--- src/rtl/traffic_light_fsm.sv ---
// traffic_light_fsm: two-way intersection sequencer stepped by a 1 Hz enable pulse.
// Define TLC_PED_WALK_EN to build in the pedestrian request / WALK phase.
module traffic_light_fsm #(
  parameter int GREEN_SEC  = 10,
  parameter int YELLOW_SEC = 3,
  parameter int ALLRED_SEC = 1,
  parameter int WALK_SEC   = 5,
  parameter int CNT_W      = 5
) (
  input  logic             clk_in,
  input  logic             reset,
  input  logic             tick_1hz,
  input  logic             ped_req,
  output logic [2:0]       ns_light,
  output logic [2:0]       ew_light,
  output logic             walk,
  output logic             ped_ack,
  output logic [CNT_W-1:0] sec_left,
  output logic [2:0]       phase
);

  typedef enum logic [2:0] {
    NS_GREEN  = 3'd0,
    NS_YELLOW = 3'd1,
    ALL_RED_A = 3'd2,
    EW_GREEN  = 3'd3,
    EW_YELLOW = 3'd4,
    ALL_RED_B = 3'd5,
    WALK      = 3'd6
  } state_t;

  // Timer reload values: each state lasts its full duration because the
  // transition happens on the tick that finds the timer already at zero.
  localparam logic [CNT_W-1:0] GREEN_LD  = CNT_W'(GREEN_SEC - 1);
  localparam logic [CNT_W-1:0] YELLOW_LD = CNT_W'(YELLOW_SEC - 1);
  localparam logic [CNT_W-1:0] ALLRED_LD = CNT_W'(ALLRED_SEC - 1);
  localparam logic [CNT_W-1:0] WALK_LD   = CNT_W'(WALK_SEC - 1);
  localparam logic [CNT_W-1:0] TMR_ONE   = CNT_W'(1);

  localparam logic [2:0] LAMP_RED = 3'b100;
  localparam logic [2:0] LAMP_YEL = 3'b010;
  localparam logic [2:0] LAMP_GRN = 3'b001;

  state_t           r_state;
  logic [CNT_W-1:0] r_timer;
  logic             r_ped_pending;
  logic             r_ped_ack;
  logic             r_walk;
  logic [2:0]       r_ns_light;
  logic [2:0]       r_ew_light;

  state_t           w_state_next;
  logic [CNT_W-1:0] w_timer_next;
  logic             w_walk_go;
  logic             w_ped_pending_next;
  logic             w_ped_ack_next;

  function automatic logic [2:0] ns_lamp(input state_t s);
    case (s)
      NS_GREEN:  ns_lamp = LAMP_GRN;
      NS_YELLOW: ns_lamp = LAMP_YEL;
      default:   ns_lamp = LAMP_RED;
    endcase
  endfunction

  function automatic logic [2:0] ew_lamp(input state_t s);
    case (s)
      EW_GREEN:  ew_lamp = LAMP_GRN;
      EW_YELLOW: ew_lamp = LAMP_YEL;
      default:   ew_lamp = LAMP_RED;
    endcase
  endfunction

  assign w_walk_go = r_ped_pending;

  always_comb begin
    w_state_next = r_state;
    w_timer_next = r_timer;
    if (tick_1hz) begin
      if (r_timer == '0) begin
        case (r_state)
          NS_GREEN:  begin w_state_next = NS_YELLOW; w_timer_next = YELLOW_LD; end
          NS_YELLOW: begin w_state_next = ALL_RED_A; w_timer_next = ALLRED_LD; end
          ALL_RED_A: begin w_state_next = EW_GREEN;  w_timer_next = GREEN_LD;  end
          EW_GREEN:  begin w_state_next = EW_YELLOW; w_timer_next = YELLOW_LD; end
          EW_YELLOW: begin w_state_next = ALL_RED_B; w_timer_next = ALLRED_LD; end
          ALL_RED_B: begin
            if (w_walk_go) begin
              w_state_next = WALK;
              w_timer_next = WALK_LD;
            end else begin
              w_state_next = NS_GREEN;
              w_timer_next = GREEN_LD;
            end
          end
          default:   begin w_state_next = NS_GREEN;  w_timer_next = GREEN_LD;  end
        endcase
      end else begin
        w_timer_next = r_timer - TMR_ONE;
      end
    end
  end

`ifdef TLC_PED_WALK_EN
  logic w_enter_walk;
  assign w_enter_walk = (w_state_next == WALK) && (r_state != WALK);

  // A request arriving on the WALK-entry cycle is served by that walk.
  always_comb begin
    w_ped_pending_next = r_ped_pending;
    w_ped_ack_next     = 1'b0;
    if (w_enter_walk) begin
      w_ped_pending_next = 1'b0;
    end else if (ped_req && !r_ped_pending) begin
      w_ped_pending_next = 1'b1;
      w_ped_ack_next     = 1'b1;
    end
  end
`else
  logic w_ped_req_unused;
  assign w_ped_req_unused   = ped_req;
  assign w_ped_pending_next = 1'b0;
  assign w_ped_ack_next     = 1'b0;
`endif

  always_ff @(posedge clk_in) begin
    if (reset) begin
      r_state       <= ALL_RED_B;
      r_timer       <= ALLRED_LD;
      r_ped_pending <= 1'b0;
      r_ped_ack     <= 1'b0;
      r_walk        <= 1'b0;
      r_ns_light    <= LAMP_RED;
      r_ew_light    <= LAMP_RED;
    end else begin
      r_state       <= w_state_next;
      r_timer       <= w_timer_next;
      r_ped_pending <= w_ped_pending_next;
      r_ped_ack     <= w_ped_ack_next;
      r_walk        <= (w_state_next == WALK);
      r_ns_light    <= ns_lamp(w_state_next);
      r_ew_light    <= ew_lamp(w_state_next);
    end
  end

  assign ns_light = r_ns_light;
  assign ew_light = r_ew_light;
  assign walk     = r_walk;
  assign ped_ack  = r_ped_ack;
  assign sec_left = r_timer;
  assign phase    = r_state;

endmodule

--- config.mk ---
export PLATFORM = ihp-sg13g2
export DESIGN_NAME = traffic_light_fsm
export DESIGN_NICKNAME = d
export VERILOG_FILES = /design/src/rtl/traffic_light_fsm.sv
export SDC_FILE = /design/constraint.sdc
export NUM_CORES = 1
export LEC_CHECK = 0
export BUFFER_PORTS_ARGS = -buffer_cell sg13g2_buf_1
export CAP_MARGIN = 20
export CORE_AREA = 18 18 81 84
export CTS_CLUSTER_DIAMETER = 30
export DETAILED_ROUTE_END_ITERATION = 10
export DIE_AREA = 0 0 99 102
export GPL_ROUTABILITY_DRIVEN = 0
export PLACE_DENSITY = 0.59
export SLEW_MARGIN = 10
export SYNTH_ARGS = -nofsm -noshare
export SYNTH_HDL_FRONTEND = slang
export SYNTH_SLANG_ARGS = --single-unit
--- constraint.sdc ---
create_clock -name clk_in -period 1.85 [get_ports clk_in]
set_input_delay 0.4625 -clock clk_in [delete_from_list [all_inputs] [get_ports clk_in]]
set_output_delay 0.4625 -clock clk_in [all_outputs]
set_load 0.05 [all_outputs]
==> metrics.yaml, run 1 <==
clk_pin_slew_worst_paths_ps: 50
setup_violations: 0
power_uw: 797
crit_chain: "buf_1"
cts_htree_levels: 2
cts_tree: "done"
top_usage_layer: "Metal2"
worstHoldPathType: "flop to flop"
yosysTopAreaCell: "dfrbpq_1"
drv_fanout: 0
core_region_area_um2: 4010
synthFlopType: "dfrbpq_1"
grt.total_usage_pct: 3.36
area_growth_pct: 21.3
drcViolationCount: 0
grt_max_degree: 9
synth_top_cells_by_area: "dfrbpq_1 57%, o21ai_1 7.0%, a21oi_1 4.9%"
postCtsSetupRepairBufs: 0
grt_pass1_wl_mm: 3.56
ant_nets: 0
final.setup.tns_ps: 0
worstSetupPathType: "flop to output pin"
path_buf_inv: 1
hold_start: "sec_left[4]"
fin_skew_ps: 5.82
crit_fanout: 7
die-area_um2: 10100
slew_headroom_pct: 89.1
grt_use_metal2_pct: 8.60
overflow: 0
core.rowCount: 17
vdd_drop_max_mv: 2.49
outcome: "completed"
hpwl_mm: 1.72
portBuffers: 17
synthCells: 77
drt-wirelength-per-cell_um: 18.9
boundaryPins: 20
placed_cells: 108
die_h_um: 102
cts-root-buf: "buf_2"
cp-end-kind: "output pin"
maxSlewViolCount: 0
drt-initial-drc-count: 33
ys_ff_latch: 15
worstSkewPairLatency_ps: 180
p_per_area_nw_per_um2: 507
grtUsagemetal4_pct: 0
path_delay_family: "flip-flops"
cap_violations: 0
worstReg2RegStart: "sec_left[1]"
cp-start-kind: "flop"
yosysTopAreaCellShare_pct: 56.6
crit_path_top_delay_cell: "dfrbpq_1"
swShare_pct: 27.1
p_comb_share_pct: 22.7
taps: 0
grt_pass1_vias: 597
synth-seq-area-share_pct: 56.6
max_freq_ghz: 0.888
synth_warnings: 1
worst_ep_arrival_time_ps: 660
syn_area_per_cell_um2: 16.8
clock_power_share_pct: 15.5
period_minus_slack_ps: 1130
floorplan.die.width_um: 99
cts.sink_count: 15
critPathRequiredTime_ps: 1390
drt-vias-per-instance: 5.11
worst_pin_slew_ps: 274
synth_cell_types: 23
p_leak_nw: 152
internal_power_uw: 581
holdBufCountCts: 0
hold_viol_final: 0
netlist_area_um2: 1300
crit_start: "sec_left[2]"
grt_antenna_before_repair: 0
grt_setup_unrepaired: "no"
seqPwrFrac_pct: 61.9
finalCritPeriodShare_pct: 60.8
ctsResizeCount: 0
firstDrtPassIters: 4
clock_path_buffers: 2
yosysMostFrequentCell: "dfrbpq_1"
grtUsagemetal3_pct: 5.17
drive_gt1_share_pct: 5.26
vias: 582
n_antenna_cell: 0
slowest_delay_ps: 250
wirelength_mm: 2.15
final_cells: 114
cts_buffers: 5
synthTopCellsByCount: "15 x dfrbpq_1, 10 x o21ai_1, 7 x a21oi_1, 7 x nand2_1, 5 x nand2b_1"
initial_utilization_pct: 32.4
switchingPower_uw: 216
nNetsFinal: 119
## placed cells by master, fill, tap and decap left out, types with 2 or more instances in the layout
master / n
buf_2: 5
nor2b_1: 3
a21oi_1: 7
or4_1: 2
buf_1: 21
dfrbpq_1: 15
tiehi: 15
nor2_1: 4
inv_1: 4
nand2_1: 7
nor4_1: 3
a21o_1: 2
nor3_1: 2
nand2b_1: 5
o21ai_1: 10
## metal layers
metal | up-vias | wire length, µm
Metal3 | 10 | 940
Metal2 | 237 | 1170
Metal1 | 335 | -
Metal4 | 0 | 44
Metal5 | - | 0
## cell families after synthesis
logic type | Yosys count | synth area share, %
AO/OA/AOI/OAI | 21 | 15.8
other | 2 | 1.12
flip-flops | 15 | 56.6
AND/OR/NAND/NOR | 31 | 21.8
XOR/XNOR | 1 | 1.12
buffers and inverters | 7 | 3.50
## area by class of cell
class                   count  area, µm²
repair buffers             21        152
tie cells                  16        116
fillers                   278       2440
inverters                   3       16.3
clock inverters             1       5.44
clock buffers               5       45.4
flip-flops and latches     15        735
multi-input cells          53        503
## sequential cells by signal, indices dropped and copies added, names as in the netlist
name      count
ns_light      3
walk          1
ew_light      3
sec_left      5
phase         3
## power groups by stage
stage	Clock, mW	Sequential, mW	Combinational, mW
final	0.123	0.493	0.181
after global routing	0.150	0.495	0.200
after CTS	0.130	0.493	0.183
after detailed placement	0	0.499	0.182
after global placement	0	0.497	0.182
after floorplan	0	0.555	0.0836
## metrics by stage
| step | cell area, µm² | worst slack, ps | utilization, % | hold WS [ps] |
|---|---|---|---|---|
| global placement | 1520 | 585 | 38.0 | 308 |
| detailed placement | 1520 | 584 | 38.0 | 317 |
| CTS | 1570 | 707 | 39.2 | 330 |
| finish | 1570 | 724 | 39.2 | 323 |
| global route | 1570 | 670 | 39.2 | 348 |
| floorplan | 1400 | 786 | - | 428 |
## worst paths after layout
path | end | depth (start not counted) | slack, ps
setup / recovery | sec_left[2] | 1 | 720
hold / removal | sec_left[4] | 2 | 320
setup reg to reg | ew_light[2] | 4 | 820
hold reg to reg | sec_left[4] | 2 | 320
No activity file was read; power rests on OpenSTA's default activity.
==> run 2, diff against run 1 <==
--- a/config.mk
+++ b/config.mk
@@ -5,6 +5,7 @@
 export SDC_FILE = /design/constraint.sdc
 export NUM_CORES = 1
 export LEC_CHECK = 0
+export ABC_AREA = 1
 export BUFFER_PORTS_ARGS = -buffer_cell sg13g2_buf_1
 export CAP_MARGIN = 20
 export CORE_AREA = 18 18 81 84
@@ -12,7 +13,7 @@
 export DETAILED_ROUTE_END_ITERATION = 10
 export DIE_AREA = 0 0 99 102
 export GPL_ROUTABILITY_DRIVEN = 0
-export PLACE_DENSITY = 0.59
+export PLACE_DENSITY = 0.6
 export SLEW_MARGIN = 10
 export SYNTH_ARGS = -nofsm -noshare
 export SYNTH_HDL_FRONTEND = slang
==> constraint.sdc (replaced) <==
create_clock -name clk_in -period 1.08 [get_ports clk_in]
set_input_delay 0.27 -clock clk_in [delete_from_list [all_inputs] [get_ports clk_in]]
set_output_delay 0.27 -clock clk_in [all_outputs]
set_load 0.05 [all_outputs]
==> metrics.yaml, run 2 <==
nNetsFinal: 134
syn_area_per_cell_um2: 15.5
grt_setup_unrepaired: "yes"
maxUsedRoutingLayer: "Metal4"
drive_gt1_share_pct: 17.8
synth_top_cells_by_area: "dfrbpq_1 55%, nand2_1 8.2%, nor2_1 6.0%"
placed_cells: 120
overflow: 0
final.setup.worst_slack_ps: 78.6
worst_ep_arrival_time_ps: 1050
finalCritPeriodShare_pct: 92.7
drt-wirelength-per-cell_um: 16.4
crit_chain: "nor3_2, nand3_1, buf_4, nand2_1, nand2_1, inv_2, nand2_2, nand2_2, nand3_1"
whs_ps: 268
cts-root-buf: "buf_2"
metal3_wirelength_um: 816
grt_pass1_wl_mm: 3.47
pre_cts_ws_ps: 14.1
cts_tree: "done"
initial_utilization_pct: 33.2
postPlaceCellArea_um2: 1580
synth_cell_types: 18
wirelength_mm: 2.11
cts_htree_levels: 2
max_freq_ghz: 0.999
seqCellArea_um2: 738
worstSkewPairLatency_ps: 170
synth-seq-area-share_pct: 55.2
die_h_um: 102
drv_fanout: 0
taps: 0
drt-vias-per-instance: 4.60
core.rowCount: 17
p_leak_nw: 149
period_minus_slack_ps: 1000
synthFlopType: "dfrbpq_1"
grt_max_degree: 7
vdd_drop_max_mv: 4.37
drt-metal2-wl_mm: 1.24
boundaryPins: 20
clock_path_buffers: 2
final.setup.tns_ps: 0
core_region_area_um2: 4010
largest_reg_flops: 5
path_delay_family: "simple AND/OR/NAND/NOR gates"
slew_headroom_pct: 91.1
clk_pin_slew_worst_paths_ps: 50
grt_pass1_vias: 615
final_area_um2: 1680
firstDrtPassIters: 4
n_antenna_cell: 0
outcome: "completed"
cp-start-kind: "flop"
cts.sink_count: 15
drt-initial-drc-count: 81
vias: 594
nFillCells: 261
path_buf_inv: 2
critPathRequiredTime_ps: 1130
p_per_area_nw_per_um2: 895
fin_skew_ps: 5.94
layout_common_cells: "22 x buf_1, 15 x tiehi, 14 x nand2_1"
crit_path_top_delay_cell: "dfrbpq_2"
cap_violations: 0
post-route-util_pct: 41.9
multi_input_area_um2: 510
die-area_um2: 10100
worstSetupPathType: "flop to flop"
netlist_area_um2: 1330
ant_nets: 0
ff2ff_path_depth: 9
setup_violations: 0
synthCells: 86
hold_viol_final: 0
drcViolationCount: 0
yosysTopAreaCellShare_pct: 55.2
worstHoldPathType: "primary input to flop"
ys_ff_latch: 15
area_growth_pct: 26.0
synth_warnings: 1
path_depth: 9
maxSlewViolCount: 0
final_common_cell: "buf_1"
synthTopCellsByCount: "15 x dfrbpq_1, 15 x nand2_1, 12 x inv_1, 11 x nor2_1, 6 x nand3_1"
hpwl_mm: 1.68
grt.total_usage_pct: 3.36
floorplan.die.width_um: 99
worst_pin_slew_ps: 223
cp-end-kind: "flop"
min_path_cells: 2
cts_buffers: 5
yosysTopAreaCell: "dfrbpq_1"
final_cells: 129
crit_fanout: 5
grt_antenna_before_repair: 0
power_mw: 1.50
portBuffers: 17
slowest_delay_ps: 210
metal4WireLength_um: 57
==> run 2: cell families (layout without fill, tap and decap cells) <==
group	count (synthesis)	count (layout)	share of synthesized area, %
and+or+nand+nor	45	45	29.6
other	2	16	1.09
buffers and inverters	15	44	6.54
AOI/OAI and AO/OA	7	7	5.45
xor gates and xnor gates	2	2	2.18
DFF	15	15	55.2
==> run 2: repair_timing <==
| action | CTS | global route |
|---|---|---|
| gates resized for setup | 0 | 6 |
| endpoints found under the setup margin | 0 | 7 |
| setup buffers | 0 | 3 |
| hold buffers | 0 | 0 |
==> run 2: worst paths after layout <==
kind,start,to,slack (ps)
min reg2reg,sec_left[4],sec_left[4],320
max,sec_left[0],ew_light[2],80
max reg2reg,sec_left[0],ew_light[2],80
min,tick_1hz,sec_left[2],270
==> run 2: metal layers <==
metal,GRT usage [%],vias up
Metal5,0,-
Metal4,0,0
Metal3,4.46,8
Metal2,9.50,239
Metal1,-,347
==> run 2: where the power goes <==
group	switching [mW]	internal [mW]
clock	0.113	0.0940
combinational	0.296	0.123
sequential	0.0345	0.840
total	0.444	1.06
==> run 2: area by class of cell <==
cell class	instances	area share, %
Clock buffer	5	2.70
Clock inverter	1	0.324
Inverter	14	4.76
Multi-Input combinational cell	54	30.4
Sequential cell	15	44.0
Tie cell	16	6.92
Timing Repair Buffer	24	10.9
